## src/rtl/rv_pipe_ctrl_if.sv

```systemverilog
// ---------------------------------------------------------------------------
// rv_pipe_ctrl_if
//   Bundles the hazard/redirect requests coming from the pipeline stages and
//   the stall/flush/ready controls going back to them. The sequencer uses the
//   slave view. The stages (or a testbench) use the master view.
//
//   Requests  (master -> slave): i_load_hazard, i_exec2_busy, i_branch_taken,
//                                i_trap
//   Controls  (slave -> master): o_fetch_stall, o_decode_stall, o_exec_stall,
//                                o_exec_flush, o_exec2_flush, o_exec2_ready,
//                                o_pc_redirect, o_redirect_src, o_hang
//   Perf      (slave -> master): o_stall_cycles, o_flush_events
//                                (COUNTER_WIDTH bits each)
// ---------------------------------------------------------------------------
interface rv_pipe_ctrl_if #(
  parameter int COUNTER_WIDTH = 32
);
  logic                     i_load_hazard;
  logic                     i_exec2_busy;
  logic                     i_branch_taken;
  logic                     i_trap;

  logic                     o_fetch_stall;
  logic                     o_decode_stall;
  logic                     o_exec_stall;
  logic                     o_exec_flush;
  logic                     o_exec2_flush;
  logic                     o_exec2_ready;
  logic                     o_pc_redirect;
  logic                     o_redirect_src;
  logic                     o_hang;
  logic [COUNTER_WIDTH-1:0] o_stall_cycles;
  logic [COUNTER_WIDTH-1:0] o_flush_events;

  modport slave (
    input  i_load_hazard, i_exec2_busy, i_branch_taken, i_trap,
    output o_fetch_stall, o_decode_stall, o_exec_stall, o_exec_flush,
           o_exec2_flush, o_exec2_ready, o_pc_redirect, o_redirect_src,
           o_hang, o_stall_cycles, o_flush_events
  );

  modport master (
    output i_load_hazard, i_exec2_busy, i_branch_taken, i_trap,
    input  o_fetch_stall, o_decode_stall, o_exec_stall, o_exec_flush,
           o_exec2_flush, o_exec2_ready, o_pc_redirect, o_redirect_src,
           o_hang, o_stall_cycles, o_flush_events
  );
endinterface

```

## src/rtl/rv_pipe_ctrl.sv

```systemverilog
// ---------------------------------------------------------------------------
// rv_pipe_ctrl
//   Central pipeline sequencer for the FlexRV32 core. One FSM (INIT, RUN,
//   SHADOW, HOLD) produces the stall, flush and ready controls for the fetch,
//   decode, exec and exec2 stages. It resolves load-use hazards, multi-cycle
//   exec2 ops, branch/trap redirects and the post-reset pipeline purge.
//
// Ports
//   i_clk    core clock
//   i_reset  synchronous, active-high reset
//   pif      rv_pipe_ctrl_if.slave; carries the hazard/redirect requests in
//            and the stall/flush/ready/redirect controls, the sticky watchdog
//            flag and the perf counters out
//
// Parameters
//   RESET_FLUSH_CYCLES  cycles every stage is flushed after reset (>=1)
//   REDIRECT_SHADOW     extra exec_flush cycles after a redirect (0..7)
//   WDT_BITS            width of the exec2-busy watchdog
//   COUNTER_WIDTH       width of the perf counters (match the interface)
//
// Configuration macro
//   RV_PIPE_PERF_EN     builds the stall-cycle and redirect-event counters.
//                       Without it both counter outputs are tied to zero.
// ---------------------------------------------------------------------------
module rv_pipe_ctrl #(
  parameter int RESET_FLUSH_CYCLES = 3,
  parameter int REDIRECT_SHADOW    = 1,
  parameter int WDT_BITS           = 16,
  parameter int COUNTER_WIDTH      = 32
) (
  input  logic          i_clk,
  input  logic          i_reset,
  rv_pipe_ctrl_if.slave pif
);

  localparam logic [1:0] ST_INIT   = 2'd0;
  localparam logic [1:0] ST_RUN    = 2'd1;
  localparam logic [1:0] ST_SHADOW = 2'd2;
  localparam logic [1:0] ST_HOLD   = 2'd3;

  // One down-counter serves both the reset purge and the redirect shadow.
  // It must hold the larger of the two load values.
  localparam int CNT_MAX = (RESET_FLUSH_CYCLES > REDIRECT_SHADOW) ?
                           RESET_FLUSH_CYCLES : REDIRECT_SHADOW;
  localparam int CNT_W   = (CNT_MAX > 1) ? $clog2(CNT_MAX) : 1;

  localparam logic [CNT_W-1:0] INIT_LOAD   = CNT_W'(RESET_FLUSH_CYCLES - 1);
  localparam logic [CNT_W-1:0] SHADOW_LOAD =
    CNT_W'((REDIRECT_SHADOW > 0) ? REDIRECT_SHADOW - 1 : 0);

  // With no shadow a redirect returns straight to RUN.
  localparam logic [1:0] REDIRECT_STATE = (REDIRECT_SHADOW > 0) ? ST_SHADOW : ST_RUN;

  logic [1:0]          state_q, state_d;
  logic [CNT_W-1:0]    cnt_q, cnt_d;
  logic [WDT_BITS-1:0] wdt_q, wdt_d;
  logic                hang_q, hang_d;

  logic fetch_stall, decode_stall, exec_stall;
  logic exec_flush, exec2_flush, exec2_ready;
  logic pc_redirect, redirect_src;
  logic hang_now;

  // NOTE: every signal written below gets a default first, so no path through
  // the case statement can leave one unassigned and infer a latch.
  always_comb begin
    state_d      = state_q;
    cnt_d        = cnt_q;
    wdt_d        = '0;
    fetch_stall  = 1'b0;
    decode_stall = 1'b0;
    exec_stall   = 1'b0;
    exec_flush   = 1'b0;
    exec2_flush  = 1'b0;
    exec2_ready  = 1'b0;
    pc_redirect  = 1'b0;
    redirect_src = 1'b0;

    if (i_reset) begin
      // Reset values: the whole pipe is held and bubbled.
      fetch_stall = 1'b1;
      exec_flush  = 1'b1;
      exec2_flush = 1'b1;
    end else begin
      case (state_q)
        ST_INIT: begin
          // Purge: every request input is ignored.
          fetch_stall = 1'b1;
          exec_flush  = 1'b1;
          exec2_flush = 1'b1;
          if (cnt_q == '0) state_d = ST_RUN;
          else             cnt_d   = cnt_q - 1'b1;
        end

        // HOLD behaves exactly like RUN except that it keeps the watchdog
        // running while exec2 stays busy.
        ST_RUN, ST_HOLD: begin
          state_d = ST_RUN;
          if (pif.i_trap) begin
            exec_flush   = 1'b1;
            exec2_flush  = 1'b1;
            exec2_ready  = 1'b1;
            pc_redirect  = 1'b1;
            redirect_src = 1'b1;
            state_d      = REDIRECT_STATE;
            cnt_d        = SHADOW_LOAD;
          end else if (pif.i_exec2_busy) begin
            // Freeze the front of the pipe; a pending load hazard is
            // resolved by the freeze itself, so no bubble is inserted.
            fetch_stall  = 1'b1;
            decode_stall = 1'b1;
            exec_stall   = 1'b1;
            state_d      = ST_HOLD;
            wdt_d        = (&wdt_q) ? wdt_q : wdt_q + 1'b1;
          end else if (pif.i_branch_taken) begin
            exec_flush   = 1'b1;
            exec2_ready  = 1'b1;
            pc_redirect  = 1'b1;
            state_d      = REDIRECT_STATE;
            cnt_d        = SHADOW_LOAD;
          end else if (pif.i_load_hazard) begin
            // One-cycle bubble: decode re-presents the dependent op next cycle.
            fetch_stall  = 1'b1;
            decode_stall = 1'b1;
            exec_flush   = 1'b1;
            exec2_ready  = 1'b1;
          end else begin
            exec2_ready  = 1'b1;
          end
        end

        ST_SHADOW: begin
          // Whatever reaches exec now is wrong-path, so branch and hazard
          // requests are meaningless and exec keeps receiving bubbles.
          exec_flush = 1'b1;
          if (pif.i_trap) begin
            exec2_flush  = 1'b1;
            exec2_ready  = 1'b1;
            pc_redirect  = 1'b1;
            redirect_src = 1'b1;
            cnt_d        = SHADOW_LOAD;
          end else if (pif.i_exec2_busy) begin
            fetch_stall  = 1'b1;
            decode_stall = 1'b1;
            exec_stall   = 1'b1;
          end else begin
            exec2_ready = 1'b1;
            if (cnt_q == '0) state_d = ST_RUN;
            else             cnt_d   = cnt_q - 1'b1;
          end
        end

        default: begin
          state_d = ST_INIT;
          cnt_d   = INIT_LOAD;
        end
      endcase
    end
  end

  // The watchdog counts the busy cycle that enters HOLD plus every busy cycle
  // spent in HOLD. The hang flag is raised in the very cycle the count
  // reaches all-ones, then held in hang_q until reset.
  assign hang_now = &wdt_d;
  assign hang_d   = hang_q | hang_now;

  // NOTE: sequential state uses non-blocking assignments so every flop samples
  // its _d value from before the clock edge, independent of statement order.
  always_ff @(posedge i_clk) begin
    if (i_reset) begin
      state_q <= ST_INIT;
      cnt_q   <= INIT_LOAD;
      wdt_q   <= '0;
      hang_q  <= 1'b0;
    end else begin
      state_q <= state_d;
      cnt_q   <= cnt_d;
      wdt_q   <= wdt_d;
      hang_q  <= hang_d;
    end
  end

  assign pif.o_fetch_stall  = fetch_stall;
  assign pif.o_decode_stall = decode_stall;
  assign pif.o_exec_stall   = exec_stall;
  assign pif.o_exec_flush   = exec_flush;
  assign pif.o_exec2_flush  = exec2_flush;
  assign pif.o_exec2_ready  = exec2_ready;
  assign pif.o_pc_redirect  = pc_redirect;
  assign pif.o_redirect_src = redirect_src;
  assign pif.o_hang         = (hang_q & ~i_reset) | hang_now;

`ifdef RV_PIPE_PERF_EN
  logic [COUNTER_WIDTH-1:0] stall_cnt_q, stall_cnt_d;
  logic [COUNTER_WIDTH-1:0] flush_cnt_q, flush_cnt_d;

  // Free-running, wrapping counters.
  always_comb begin
    stall_cnt_d = stall_cnt_q + COUNTER_WIDTH'(exec_stall);
    flush_cnt_d = flush_cnt_q + COUNTER_WIDTH'(pc_redirect);
  end

  always_ff @(posedge i_clk) begin
    if (i_reset) begin
      stall_cnt_q <= '0;
      flush_cnt_q <= '0;
    end else begin
      stall_cnt_q <= stall_cnt_d;
      flush_cnt_q <= flush_cnt_d;
    end
  end

  assign pif.o_stall_cycles = stall_cnt_q;
  assign pif.o_flush_events = flush_cnt_q;
`else
  logic [COUNTER_WIDTH-1:0] perf_zero;
  assign perf_zero          = '0;
  assign pif.o_stall_cycles = perf_zero;
  assign pif.o_flush_events = perf_zero;
`endif

endmodule

```

## src/flat_wrapper.sv

```systemverilog
// flat-port wrapper written by rule: the top's interface ports become plain ports
module rv_pipe_ctrl_flat 
#(
  parameter int RESET_FLUSH_CYCLES = 3,
  parameter int REDIRECT_SHADOW    = 1,
  parameter int WDT_BITS           = 16,
  parameter int COUNTER_WIDTH      = 32
)
  (i_clk, i_reset, pif_i_load_hazard, pif_i_exec2_busy, pif_i_branch_taken, pif_i_trap, pif_o_fetch_stall, pif_o_decode_stall, pif_o_exec_stall, pif_o_exec_flush, pif_o_exec2_flush, pif_o_exec2_ready, pif_o_pc_redirect, pif_o_redirect_src, pif_o_hang, pif_o_stall_cycles, pif_o_flush_events);
  rv_pipe_ctrl_if #(.COUNTER_WIDTH(COUNTER_WIDTH)) pif_i ();
  input  logic i_clk;
  input  logic i_reset;
  input wire logic [$bits(pif_i.i_load_hazard)-1:0] pif_i_load_hazard;
  input wire logic [$bits(pif_i.i_exec2_busy)-1:0] pif_i_exec2_busy;
  input wire logic [$bits(pif_i.i_branch_taken)-1:0] pif_i_branch_taken;
  input wire logic [$bits(pif_i.i_trap)-1:0] pif_i_trap;
  output wire logic [$bits(pif_i.o_fetch_stall)-1:0] pif_o_fetch_stall;
  output wire logic [$bits(pif_i.o_decode_stall)-1:0] pif_o_decode_stall;
  output wire logic [$bits(pif_i.o_exec_stall)-1:0] pif_o_exec_stall;
  output wire logic [$bits(pif_i.o_exec_flush)-1:0] pif_o_exec_flush;
  output wire logic [$bits(pif_i.o_exec2_flush)-1:0] pif_o_exec2_flush;
  output wire logic [$bits(pif_i.o_exec2_ready)-1:0] pif_o_exec2_ready;
  output wire logic [$bits(pif_i.o_pc_redirect)-1:0] pif_o_pc_redirect;
  output wire logic [$bits(pif_i.o_redirect_src)-1:0] pif_o_redirect_src;
  output wire logic [$bits(pif_i.o_hang)-1:0] pif_o_hang;
  output wire logic [$bits(pif_i.o_stall_cycles)-1:0] pif_o_stall_cycles;
  output wire logic [$bits(pif_i.o_flush_events)-1:0] pif_o_flush_events;
  assign pif_i.i_load_hazard = pif_i_load_hazard;
  assign pif_i.i_exec2_busy = pif_i_exec2_busy;
  assign pif_i.i_branch_taken = pif_i_branch_taken;
  assign pif_i.i_trap = pif_i_trap;
  assign pif_o_fetch_stall = pif_i.o_fetch_stall;
  assign pif_o_decode_stall = pif_i.o_decode_stall;
  assign pif_o_exec_stall = pif_i.o_exec_stall;
  assign pif_o_exec_flush = pif_i.o_exec_flush;
  assign pif_o_exec2_flush = pif_i.o_exec2_flush;
  assign pif_o_exec2_ready = pif_i.o_exec2_ready;
  assign pif_o_pc_redirect = pif_i.o_pc_redirect;
  assign pif_o_redirect_src = pif_i.o_redirect_src;
  assign pif_o_hang = pif_i.o_hang;
  assign pif_o_stall_cycles = pif_i.o_stall_cycles;
  assign pif_o_flush_events = pif_i.o_flush_events;
  rv_pipe_ctrl #(.RESET_FLUSH_CYCLES(RESET_FLUSH_CYCLES), .REDIRECT_SHADOW(REDIRECT_SHADOW), .WDT_BITS(WDT_BITS), .COUNTER_WIDTH(COUNTER_WIDTH)) u_core (.i_clk(i_clk), .i_reset(i_reset), .pif(pif_i));
endmodule
```

## config.mk

```make
export PLATFORM = asap7
export DESIGN_NAME = rv_pipe_ctrl_flat
export DESIGN_NICKNAME = d
export VERILOG_FILES = /design/src/rtl/rv_pipe_ctrl_if.sv /design/src/rtl/rv_pipe_ctrl.sv /design/src/flat_wrapper.sv
export SDC_FILE = /design/constraint.sdc
export NUM_CORES = 1
export LEC_CHECK = 0
export ABC_CLOCK_PERIOD_IN_PS = 330
export BUFFER_PORTS_ARGS = -buffer_cell BUFx2_ASAP7_75t_R
export CORE_ASPECT_RATIO = 1.1
export CORE_MARGIN = 2
export CORE_UTILIZATION = 40
export CORNER = TC
export DETAILED_ROUTE_END_ITERATION = 10
export PLACE_DENSITY = 0.78
export REMOVE_ABC_BUFFERS = 1
export SETUP_SLACK_MARGIN = 5.0
export SKIP_CTS_REPAIR_TIMING = 1
export SYNTH_ARGS = -nofsm -noshare
export SYNTH_HDL_FRONTEND = slang
export SYNTH_SLANG_ARGS = --single-unit
export TNS_END_PERCENT = 50
```

## constraint.sdc

```tcl
# times in ps, capacitances in fF
create_clock -name i_clk -period 330 [get_ports i_clk]
set_input_delay 0 -clock i_clk [delete_from_list [all_inputs] [get_ports i_clk]]
set_output_delay 0 -clock i_clk [all_outputs]
set_load 1 [all_outputs]
```

== Word-level counts from Yosys, hierarchy flattened ==
Index checks and enable logic that the tools add are counted.

* Register bits: 21
* Bits in latches: 0
* RAM bits: 0
* Memory bits (read-only): 0
* Logic and storage cells: 77
* Memories: 0

* Add/sub/neg operators: 2
* $mul: 0
* Divide/modulo/power cells: 0
* Order comparisons: 0
* Equality and inequality tests: 8
* Shifts and indexed selects: 0
* Muxes and demuxes: 50
* Bitwise logic cells: 4
* Reduce and logical (&&, ||, !) cells: 9

{| class="wikitable"
|+ Operators with widths
! kind !! count
|-
| $mux W16 || 5
|-
| $reduce_and A16 Y1 || 2
|-
| $mux W1 || 26
|-
| $mux W2 || 12
|-
| $add A16 B1 Y16 const B || 1
|-
| $pmux W2 S3 || 2
|-
| $ne A3 B3 Y1 const B || 3
|-
| $pmux W1 S2 || 4
|-
| $eq A2 B2 Y1 const B || 2
|-
| $logic_not A2 Y1 || 2
|-
| $ne A2 B2 Y1 const B || 2
|-
| $reduce_or A2 Y1 || 2
|-
| $pmux W1 S3 || 1
|-
| $reduce_and A3 Y1 || 1
|-
| $reduce_or A3 Y1 || 1
|-
| $eq A2 B1 Y1 const B || 1
|-
| $or A1 B1 Y1 || 2
|-
| $reduce_and A2 Y1 || 1
|-
| $sub A2 B1 Y2 const B || 1
|-
| $and A1 B1 Y1 || 1
|-
| $not A1 Y1 || 1
|}

== Logic depth before layout (Yosys ltp) ==
Gate-level depths: netlist of run 1.

* Depth after elaboration: 8
* Mapped depth: 9

== Least setup slack after synthesis of run 1 ==
Ideal clock, no wire load.

* Path kind: register to register
* Start point: reg u_core.wdt_q[1]
* End point: reg u_core.hang_q
* Arrival: 323.1 ps
* Data required time: 309.7 ps
* Slack: -13.4 ps
* Cell stages (with the launch flop): 9
* Path buffers: 2
* Clock period less this slack: 343.4 ps
* Path through: DFFHQNx1 -> OR5x1 -> BUFx6f -> OR3x1 -> BUFx6f -> OR4x1 -> NAND2x2 -> AND5x1 -> AO32x2

* Cells in the longest elaborated chain, start to end: 8

{| class="wikitable"
|+ Ends and longest elaborated chain
! what !! RTL line !! text
|-
| from (decl) || rv_pipe_ctrl.sv:56 || <nowiki>logic [WDT_BITS-1:0] wdt_q, wdt_d;</nowiki>
|-
| from (signal assigned) || rv_pipe_ctrl.sv:178 || <nowiki>wdt_q <= wdt_d;</nowiki>
|-
| $add A16 B1 Y16 / $reduce_and A16 Y1 (equally long branches) || rv_pipe_ctrl.sv:114 || <nowiki>wdt_d = (&wdt_q) ? wdt_q : wdt_q + 1'b1;</nowiki>
|-
| $mux W16 (*) || rv_pipe_ctrl.sv:114 ||
|-
| $mux W16 (*) || rv_pipe_ctrl.sv:107 || <nowiki>end else if (pif.i_exec2_busy) begin</nowiki>
|-
| $mux W16 (*) || rv_pipe_ctrl.sv:99 || <nowiki>if (pif.i_trap) begin</nowiki>
|-
| $mux W16 (*) || rv_pipe_ctrl.sv:85 || <nowiki>case (state_q)</nowiki>
|-
| $mux W16 (*) || rv_pipe_ctrl.sv:79 || <nowiki>if (i_reset) begin</nowiki>
|-
| $reduce_and A16 Y1 (*) || rv_pipe_ctrl.sv:164 || <nowiki>assign hang_now = &wdt_d;</nowiki>
|-
| $or A1 B1 Y1 (*) || rv_pipe_ctrl.sv:165 || <nowiki>assign hang_d = hang_q | hang_now;</nowiki>
|-
| to (signal assigned) || rv_pipe_ctrl.sv:179 || <nowiki>hang_q <= hang_d;</nowiki>
|-
| to (decl) || rv_pipe_ctrl.sv:57 || <nowiki>logic hang_q, hang_d;</nowiki>
|}

Mark *: on every way between the ends. The rest lies on a longest branch, timed or not.
A chain may end at the register's enable or synchronous reset.

== Final worst setup path of run 1 ==
* Start point: reg u_core.wdt_q[0]
* End point: out pif_o_hang

* Cells in the longest elaborated chain, start to end: 8

{| class="wikitable"
|+ Ends and longest elaborated chain
! what !! RTL line !! text
|-
| $add A16 B1 Y16 / $reduce_and A16 Y1 (equally long branches) || rv_pipe_ctrl.sv:114 ||
|-
| $mux W16 (*) || rv_pipe_ctrl.sv:114 ||
|-
| $mux W16 (*) || rv_pipe_ctrl.sv:107 ||
|-
| $mux W16 (*) || rv_pipe_ctrl.sv:99 ||
|-
| $mux W16 (*) || rv_pipe_ctrl.sv:85 ||
|-
| $mux W16 (*) || rv_pipe_ctrl.sv:79 ||
|-
| $reduce_and A16 Y1 (*) || rv_pipe_ctrl.sv:164 ||
|-
| $or A1 B1 Y1 (*) || rv_pipe_ctrl.sv:191 || <nowiki>assign pif.o_hang = (hang_q & ~i_reset) | hang_now;</nowiki>
|-
| to (decl) || flat_wrapper.sv:25 || <nowiki>output wire logic [$bits(pif_i.o_hang)-1:0] pif_o_hang;</nowiki>
|}

Marked as above.

==> results by group, run 1 <==
Die
  – CORE AREA: around 53 um^2
  – Die W: roughly 11 um
  – IO Pins: 79
  – Row cnt: 28
  – Initial Util: roughly 42%
  – Die Ht: 11.8 um
  – Die area: roughly 130 um^2

CTS
  – Root buf cell: BUFx2
  – CTS Sinks: 21
  – CTS H-tree depth: 1
  – CTS max path bufs: 2
  – CTS Buf Count: 3
  – Clk slew on worst S/H paths: 36 ps
  – Worst-Skew Late Latency: around 48 ps
  – CTS tree: done

Detailed routing
  – M2 wire length: between 150 and 200 um
  – DR WL/cell: ~1.6 um
  – DRT Pass-1 Iters: 2
  – DRC viols: 0
  – Vias per Instance: ~5.4
  – Vias: about 1600
  – M4 WL: between 50 and 60 um
  – Routed length on M3: about 220 um
  – DR iter-0 viols: 39
  – Final wirelength: 487 um
  – Routed Antenna Nets: 0

STA
  – Final hold slack: 2.16 ps
  – Highest clock rate: 2.81 GHz
  – Final Hold Fails: 0
  – Final Skew: ~4.0 ps
  – Worst slew pin tran: 48.2 ps
  – Final setup fails: 1
  – Post-route setup slack: -26.2 ps
  – Crit path time final: roughly 360 ps
  – Max_slew headroom: a little over four fifths
  – RSZ-0062 raised after global routing: yes
  – Fin. max-slew vios: 0
  – Part of the cycle the worst path needs: 108%

Flow run
  – Max-cap violations: 0

Cells and area
  – Layout net count: 256
  – Area growth from synthesis to layout: 14.2%
  – Fillers: about 310
  – Number of diodes: 0
  – Non-filler instance count after layout: between 300 and 400
  – Multi-input gate area: 10.4 um^2
  – Register area: around 6.1 um^2
  – Share of cells above drive strength 1: between 30% and 40%

Critical path
  – Req. time, crit path: roughly 330 ps
  – CP arrival: between 300 and 400 ps
  – CP Class: reg -> out
  – Worst R2R Path Depth: 7
  – Crit end category: output pin
  – CP Buf/Inv Count: 1
  – R2r endpoint: u_core.hang_q
  – Critical-path maximum fanout: 6
  – Largest delay share family, worst path: simple AND/OR/NAND/NOR gates
  – Worst path cell trace: OR5x1, OR3x2, OR4x2, AND2x4, AND5x2, AO32x2, BUFx3
  – Worst r2r src: u_core.wdt_q[4]
  – Setup crit start kind: flop
  – Worst reg2reg setup slack: 31 ps
  – Largest incremental delay on the critical path: about 60 ps
  – CP max stage cell: DFFHQNx1

Yosys
  – Syn avg cell area: approximately 0.11 um^2
  – Synth area leaders: DFFHQNx1 (27%), BUFx2 (22%), OAI21x1 (5.7%)
  – Unique masters post-synth: 27
  – Sequential share of the synthesized area: a little over a quarter
  – Dominant synthesized flop cell: DFFHQNx1
  – Synth top area share: 27.4%
  – Mapped Cells: 210
  – Synth async-reset ratio: 0%
  – Area leader, netlist: DFFHQNx1
  – Yosys warning count: 1
  – Netlist Area Pre-Place: roughly 22 um^2
  – FF+latch count, synth: 21

Min path
  – Hold path depth: 4
  – Min-Delay Path Class: in -> reg
  – Worst hold endpoint: u_core.state_q[0]
  – HP Start: pif_i_trap

Power
  – Static leakage: 23.4 nW
  – Pwr dens: roughly 6000 nW/um^2
  – VDD IR max: approximately 0.0018 V

Place
  – Port Buffers: 14
  – GP Congestion: 0.564
  – Placed cells: 291
  – Dpl hpwl: slightly above 400 um

Outcome
  – Violated checks: negative setup slack
  – Status: complete, but fails checks

Global routing
  – Global-route wire length before repair: 744 um
  – Pin count of the biggest net entering global routing: 14
  – GR Overflow Total: 0
  – Vias in the first global route: roughly 1500
  – GRT Total Usage: around 4.3%
[kinds of logic after synthesis]
logic type / synth area share, %
buffers and inverters: 26.8
and+or+nand+nor: 27.2
AOI/OAI and AO/OA: 17.0
DFF: 27.4
xor gates and xnor gates: 1.44
other: 0.196
[stage by stage]
step | TNS (ps) | area (um^2) | setup slack [ps] | utilization [%] | power (mW)
6_report | -26.2 | 25.5 | -26.2 | 48.0 | 0.153
5_1_grt | -34.9 | 25.5 | -34.9 | 48.0 | 0.159
4_1_cts | -35.9 | 24.4 | -35.9 | 45.9 | 0.152
3_5_place_dp | 0 | 24.1 | 22.1 | 45.4 | 0.120
3_3_place_gp | 0 | 24.1 | 26.6 | 45.4 | 0.120
2_1_floorplan | -22.9 | 19.8 | -21.0 | - | 0.111
[tightest hold or removal path, stage by stage]
cell and delay [ps]:
BUFx2 23, AO21x1 19, NAND2x1 9, AND3x1 17
[flip-flops by register name (all words and copies together) (netlist names)]
| register | cells |
|---|---|
| u_core.cnt_q | 2 |
| u_core.hang_q | 1 |
| u_core.state_q | 2 |
| u_core.wdt_q | 16 |
[layer usage]
metal / track usage [%] / part of all wire (%)
M7: 0 / 0
M4: 2.72 / 12
M5: 1.17 / 6.2
M3: 8.21 / 44
M6: 0 / 0
M2: 9.00 / 37
[Yosys cell counts, drive strengths merged, types with 2 or more instances]
| cell | instances |
|---|---|
| BUF | 71 |
| DFFHQN | 21 |
| INV | 15 |
| AND2 | 11 |
| OAI21 | 11 |
| OR3 | 11 |
| NAND2 | 10 |
| OA21 | 10 |
| NOR2 | 8 |
| OR4 | 8 |
| AO21 | 7 |
| AND3 | 6 |
| OR2 | 6 |
| OA211 | 3 |
| AND4 | 2 |
| AO32 | 2 |
| XOR2 | 2 |
[layout by cell type, fill, tap and decap left out, drive strengths merged]
cell    netlist  final
OA211         3      3
INV          15     15
AO32          2      2
AO221         1      1
DFFHQN       21     21
BUF          71     47
OR5           1      1
NAND2        10     10
AND3          6      6
AND4          2      2
AO21          7      7
NOR3          1      1
OR3          11     11
OR2           6      6
NOR2          8      8
OAI21        11     11
AND2         11     11
XOR2          2      2
OA21         10     10
AND5          1      1
AOI21         1      1
OR4           8      8
TIELO         1     64
[area by class of cell]
class	count	area share, %
timing repair buffer	43	14.0
tie	64	11.0
tap	56	6.40
inverter	15	2.57
multi-input combinational	102	40.9
sequential	21	24.0
clock buffer	4	1.14
[where the power goes]
group	internal, mW	total, mW	switching [mW]
clock	0.0124	0.0354	0.0230
combinational	0.0158	0.0370	0.0211
sequential	0.0788	0.0811	0.00236
total	0.107	0.153	0.0465
[worst max-delay path by stage]
stage | from | to | slack, ps | cells past startpoint
final | u_core.wdt_q[0] | pif_o_hang | -26 | 7
after CTS | u_core.wdt_q[4] | pif_o_hang | -36 | 8
after detailed placement | u_core.wdt_q[4] | u_core.hang_q | 22 | 7
after global placement | u_core.wdt_q[10] | u_core.hang_q | 27 | 6
after global routing | u_core.wdt_q[3] | pif_o_hang | -35 | 7
after floorplan | u_core.wdt_q[1] | u_core.hang_q | -21 | 6
No activity file was read; power rests on OpenSTA's default activity.
==> run 2, diff against run 1 <==
--- a/config.mk
+++ b/config.mk
@@ -13,6 +13,7 @@
 export CORNER = TC
 export DETAILED_ROUTE_END_ITERATION = 10
 export PLACE_DENSITY = 0.78
+export RECOVER_POWER = 50
 export REMOVE_ABC_BUFFERS = 1
 export SETUP_SLACK_MARGIN = 5.0
 export SKIP_CTS_REPAIR_TIMING = 1
==> run 2 against run 1 <==
Effect of this change:
- the run still ends with negative setup slack unresolved
- design area hardly changed
- non-clock buffer count did not move
- die area unchanged
- via count barely moved
- clock skew did not move
- total power decreased by 0.17%
- worst setup slack unchanged
- critical endpoint unchanged
==> results by group, run 2 (synthesis results as in run 1) <==
Detailed routing
  – Max Used Layer: M5 (unchanged)
  – DR iter-0 viols: 39 (unchanged)
  – M2 wire length: 182 um (unchanged)
  – Routed Antenna Nets: 0 (unchanged)
  – Routed length on M3: 216 um (was 215 um)
  – DR WL/cell: 1.60 um (about the same)
  – Vias: 1643 (was 1644)
  – M4 WL: 59 um (was 58 um)
  – Vias per Instance: 5.39 (about the same)
  – Final wirelength: 488 um (was 487 um)
  – DRT Pass-1 Iters: 2 (unchanged)
  – DRC viols: 0 (unchanged)

Cells and area
  – Layout net count: 256 (unchanged)
  – Commonest non-fill, non-tap cell in the layout: TIELOx1 (unchanged)
  – Most flops, register: u_core.wdt_q (unchanged)
  – Multi-input gate area: 10.4 um^2 (unchanged)
  – Most frequent cells in the layout: TIELOx1 (64), BUFx3 (24), BUFx2 (22), DFFHQNx1 (21), INVx1 (15) (was TIELOx1 (64), BUFx3 (25), BUFx2 (21), DFFHQNx1 (21), INVx1 (15))
  – Design area: 25.5 um^2 (about the same)
  – Area growth from synthesis to layout: 14.1% (was 14.2%)
  – Top flop regs: u_core.wdt_q (16), u_core.cnt_q (2), u_core.state_q (2) (unchanged)
  – Number of diodes: 0 (unchanged)
  – Largest register FFs: 16 (unchanged)
  – Share of cells above drive strength 1: 34.9% (unchanged)
  – Utilization after layout: 48.0% (about the same)
  – Register area: 6.12 um^2 (unchanged)
  – Fillers: 306 (was 307)

CTS
  – CTS Sinks: 21 (unchanged)
  – Worst-Skew Late Latency: 48 ps (about the same)
  – CTS tree: done (unchanged)
  – CTS max path bufs: 2 (unchanged)
  – Clk slew on worst S/H paths: 36 ps (about the same)
  – Root buf cell: BUFx2 (unchanged)
  – CTS H-tree depth: 1 (unchanged)
  – CTS Buf Count: 3 (unchanged)

STA
  – Max_slew headroom: 84.9% (unchanged)
  – Worst slew pin tran: 48.2 ps (unchanged)
  – Part of the cycle the worst path needs: 108% (unchanged)
  – RSZ-0062 raised after global routing: yes (unchanged)
  – Final hold slack: 2.31 ps (was 2.16 ps)
  – Highest clock rate: 2.81 GHz (unchanged)
  – Crit path time final: 356 ps (unchanged)
  – Post-route setup slack: -26.2 ps (unchanged)
  – Final Hold Fails: 0 (unchanged)
  – Final setup fails: 1 (unchanged)
  – Final Skew: 3.95 ps (unchanged)
  – Fin. max-slew vios: 0 (unchanged)

Die
  – Row cnt: 28 (unchanged)
  – IO Pins: 79 (unchanged)
  – Initial Util: 42.1% (unchanged)
  – Die area: 132 um^2 (unchanged)
  – CORE AREA: 53.1 um^2 (unchanged)
  – Die Ht: 11.8 um (unchanged)
  – Die W: 11.1 um (unchanged)

Min path
  – Min-Delay Path Class: in -> reg (unchanged)

Outcome
  – Status: complete, but fails checks (unchanged)
  – Violated checks: negative setup slack (unchanged)

Critical path
  – CP Buf/Inv Count: 1 (unchanged)
  – Critical-path maximum fanout: 6 (unchanged)
  – CP arrival: 356 ps (about the same)
  – Setup crit start kind: flop (unchanged)
  – Req. time, crit path: 330 ps (about the same)
  – Largest incremental delay on the critical path: 60 ps (about the same)
  – Crit end category: output pin (unchanged)
  – Largest delay share family, worst path: simple AND/OR/NAND/NOR gates (unchanged)
  – Worst path cell trace: OR5x1, OR3x2, OR4x2, AND2x4, AND5x2, AO32x2, BUFx3 (unchanged)
  – CP Class: reg -> out (unchanged)
  – CP max stage cell: DFFHQNx1 (unchanged)

Power
  – Pwr dens: 6010 nW/um^2 (was 6020 nW/um^2)
  – VDD IR max: 0.00182 V (about the same)
  – Static leakage: 23.4 nW (about the same)

Place
  – Placed Area: 24.1 um^2 (unchanged)
  – Dpl hpwl: 412 um (unchanged)
  – GP Congestion: 0.564 (unchanged)
  – Port Buffers: 14 (unchanged)

Global routing
  – GR Overflow Total: 0 (unchanged)
  – Global-route wire length before repair: 744 um (unchanged)
  – Vias in the first global route: 1483 (unchanged)
  – Pin count of the biggest net entering global routing: 14 (unchanged)
  – GRT Total Usage: 4.32% (unchanged)

Flow run
  – Max-cap violations: 0 (unchanged)
[run 2: changes by cell type in the layout (fill, tap and decap cells not counted)]
cell,previous run,this run
BUFx3,25,24
BUFx2,21,22
[run 2: final cells by class]
| type | count | share of cell area [%] |
|---|---|---|
| Multi-Input combinational cell | 102 | 40.9 |
| Sequential cell | 21 | 24.0 |
| Timing Repair Buffer | 43 | 14.0 |
| Tie cell | 64 | 11.0 |
| Tap cell | 56 | 6.41 |
| Inverter | 15 | 2.57 |
| Clock buffer | 4 | 1.14 |
[run 2: metal layers]
layer,vias to the layer above,GRT usage (%)
M4,41,2.72
M1,644,-
M6,0,0
M2,830,9.00
M5,0,1.17
M7,-,0
M3,128,8.21
[run 2: worst paths after layout]
check                   from                 to  slack [ps]  cells after the start
min               pif_i_trap  u_core.state_q[0]           2                      4
min reg2reg  u_core.cnt_q[1]    u_core.cnt_q[1]          56                      1
max          u_core.wdt_q[0]         pif_o_hang         -26                      7
max reg2reg  u_core.wdt_q[4]      u_core.hang_q          31                      7
[run 2: worst min-delay path, stage by stage]
cell and delay (ps):
BUFx2 23, AO21x1 19, NAND2x1 9, AND3x1 17
[run 2: stage by stage]
step / std cells / setup TNS, ps / setup slack, ps / power [mW]
after floorplan: 202 / -22.9 / -21.0 / 0.111
after global placement: 291 / 0 / 26.6 / 0.120
after detailed placement: 291 / 0 / 22.1 / 0.120
after CTS: 295 / -35.9 / -35.9 / 0.152
after global routing: 305 / -34.9 / -34.9 / 0.159
final: 305 / -26.2 / -26.2 / 0.153
[run 2: power breakdown]
group | switching (mW) | internal, mW | total (mW) | leakage [nW]
clock network | 0.0230 | 0.0124 | 0.0354 | 0.273
registers | 0.00234 | 0.0788 | 0.0811 | 4.62
logic | 0.0212 | 0.0156 | 0.0368 | 18.5
total | 0.0465 | 0.107 | 0.153 | 23.4
==> run 3, diff against run 2 <==
==> constraint.sdc (replaced) <==
# times in ps, capacitances in fF
create_clock -name i_clk -period 330 [get_ports i_clk]
set_input_delay 16.5 -clock i_clk [delete_from_list [all_inputs] [get_ports i_clk]]
set_output_delay 16.5 -clock i_clk [all_outputs]
set_load 1 [all_outputs]
==> run 3 against run 2 <==
Effect of this change:
- the run still ends with negative setup slack unresolved
- sequential cell count unchanged
- critical path depth increased by 1
- first-iteration DRC count decreased by 7.7%
- cell count decreased by 1.3%
- total power decreased by 0.69%
- die area unchanged
- sequential power about the same
- non-clock buffer count decreased by 4
- sequential share of layout area increased by 0.28 points
- global-route usage about the same
- critical endpoint unchanged
- highest routed layer unchanged
==> results by group, run 3 (synthesis results as in run 1) <==
Outcome
  – Status: complete, but fails checks (unchanged)
  – Violated checks: negative setup slack (unchanged)

STA
  – RSZ-0062 raised after global routing: yes (unchanged)
  – Worst slew pin tran: 49.3 ps (was 48.2 ps)
  – Highest clock rate: 2.62 GHz (was 2.81 GHz)
  – Final Hold Fails: 0 (unchanged)
  – Max_slew headroom: 84.6% (was 84.9%)
  – Final Skew: 4.54 ps (was 3.95 ps)
  – Part of the cycle the worst path needs: 116% (was 108%)
  – Fin. max-slew vios: 0 (unchanged)
  – Crit path time final: 381 ps (was 356 ps)
  – Final setup fails: 1 (unchanged)
  – TNS Setup: -51.4 ps (was -26.2 ps)
  – Post-route setup slack: -51.4 ps (was -26.2 ps)

Cells and area
  – Most flops, register: u_core.wdt_q (unchanged)
  – Commonest non-fill, non-tap cell in the layout: TIELOx1 (unchanged)
  – Share of cells above drive strength 1: 33.5% (was 34.9%)
  – Area growth from synthesis to layout: 12.8% (was 14.1%)
  – Design area: 25.2 um^2 (was 25.5 um^2)
  – Number of diodes: 0 (unchanged)
  – Layout net count: 252 (was 256)
  – Largest register FFs: 16 (unchanged)
  – Most frequent cells in the layout: TIELOx1 (64), BUFx3 (22), DFFHQNx1 (21), BUFx2 (19), INVx1 (15) (was TIELOx1 (64), BUFx3 (24), BUFx2 (22), DFFHQNx1 (21), INVx1 (15))
  – Utilization after layout: 47.5% (was 48.0%)
  – Top flop regs: u_core.wdt_q (16), u_core.cnt_q (2), u_core.state_q (2) (unchanged)

Critical path
  – Worst R2R Path Depth: 8 (was 7)
  – CP arrival: 365 ps (was 356 ps)
  – CP max stage cell: DFFHQNx1 (unchanged)
  – Worst path cell trace: OR5x1, OR3x1, BUFx6f, OR2x2, OA211x2, AND5x2, AO32x2, BUFx3 (was OR5x1, OR3x2, OR4x2, AND2x4, AND5x2, AO32x2, BUFx3)
  – CP Class: reg -> out (unchanged)
  – Critical-path maximum fanout: 6 (unchanged)
  – Crit end category: output pin (unchanged)
  – Largest delay share family, worst path: simple AND/OR/NAND/NOR gates (unchanged)
  – CP Buf/Inv Count: 2 (was 1)
  – Worst reg2reg setup slack: 24 ps (was 31 ps)
  – Largest incremental delay on the critical path: 61 ps (was 60 ps)
  – WP depth: 8 (was 7)
  – Req. time, crit path: 314 ps (was 330 ps)
  – Setup crit start kind: flop (unchanged)

CTS
  – Worst-Skew Late Latency: 48 ps (about the same)
  – Clk slew on worst S/H paths: 36 ps (about the same)
  – CTS Sinks: 21 (unchanged)
  – CTS tree: done (unchanged)
  – CTS max path bufs: 2 (unchanged)
  – Root buf cell: BUFx2 (unchanged)
  – CTS H-tree depth: 1 (unchanged)
  – CTS Buf Count: 3 (unchanged)

Global routing
  – Vias in the first global route: 1472 (was 1483)
  – Pin count of the biggest net entering global routing: 14 (unchanged)
  – GR Overflow Total: 0 (unchanged)
  – GRT Total Usage: 4.36% (was 4.32%)
  – Global-route wire length before repair: 739 um (was 744 um)

Place
  – Dpl hpwl: 421 um (was 412 um)
  – Port Buffers: 14 (unchanged)
  – GP Congestion: 0.564 (about the same)
  – Placed Area: 24.2 um^2 (was 24.1 um^2)

Detailed routing
  – DRC viols: 0 (unchanged)
  – Vias per Instance: 5.34 (was 5.39)
  – DR WL/cell: 1.62 um (was 1.60 um)
  – Final wirelength: 487 um (was 488 um)
  – DR iter-0 viols: 36 (was 39)
  – M2 wire length: 184 um (was 182 um)
  – Routed length on M3: 211 um (was 216 um)
  – M4 WL: 55 um (was 59 um)
  – Routed Antenna Nets: 0 (unchanged)
  – Vias: 1606 (was 1643)
  – DRT Pass-1 Iters: 4 (was 2)

Min path
  – Hold path depth: 3 (was 4)
  – Min-Delay Path Class: in -> reg (unchanged)

Die
  – Die Ht: 11.8 um (unchanged)
  – Row cnt: 28 (unchanged)
  – Die area: 132 um^2 (unchanged)
  – Die W: 11.1 um (unchanged)
  – IO Pins: 79 (unchanged)
  – CORE AREA: 53.1 um^2 (unchanged)
  – Initial Util: 42.1% (unchanged)

Power
  – Pwr dens: 6040 nW/um^2 (was 6010 nW/um^2)
  – Static leakage: 23.0 nW (was 23.4 nW)
  – VDD IR max: 0.00183 V (was 0.00182 V)
  – Total power: 0.152 mW (was 0.153 mW)

Flow run
  – Max-cap violations: 0 (unchanged)
==> run 3: cell types whose count changed in the layout (fill, tap and decap cells not counted) <==
cell,change
BUFx4f,+1
BUFx2,-3
OR3x2,-1
OR3x1,+1
BUFx3,-2
==> run 3: layer usage <==
| layer | global-route usage (%) | share of wire [%] |
|---|---|---|
| M2 | 8.67 | 38 |
| M3 | 8.17 | 43 |
| M4 | 2.96 | 11 |
| M5 | 1.61 | 7.2 |
| M6 | 0 | 0 |
| M7 | 0 | 0 |
==> run 3: where the power goes <==
group / switching [mW] / internal, mW / total, mW
Sequential: 0.00238 / 0.0788 / 0.0811
Combinational: 0.0210 / 0.0151 / 0.0361
Clock: 0.0225 / 0.0124 / 0.0349
==> run 3: worst min-delay path: stages <==
cell	delay [ps]
BUFx2	13
BUFx2	24
NOR2x1	15
==> run 3: layout make-up <==
type,instances,area (um^2)
fillers,317,27.9
multi-input cells,102,10.4
flip-flops and latches,21,6.12
repair buffers,39,3.28
tie cells,64,2.80
well taps,56,1.63
inverters,15,0.656
clock buffers,4,0.292
==> run 3: final timing paths <==
check,to,from
setup / recovery,pif_o_hang,u_core.wdt_q[0]
setup reg to reg,u_core.hang_q,u_core.wdt_q[0]
hold / removal,u_core.cnt_q[0],i_reset
hold reg to reg,u_core.cnt_q[1],u_core.cnt_q[1]
==> run 3: metrics by stage <==
step / hold WS [ps] / instances / setup slack (ps)
floorplan: 13.7 / 202 / -21.0
global placement: 44.5 / 292 / 9.86
detailed placement: 44.9 / 292 / 6.77
CTS: -14.3 / 296 / -52.0
global route: 0.986 / 301 / -60.1
finish: 2.20 / 301 / -51.4
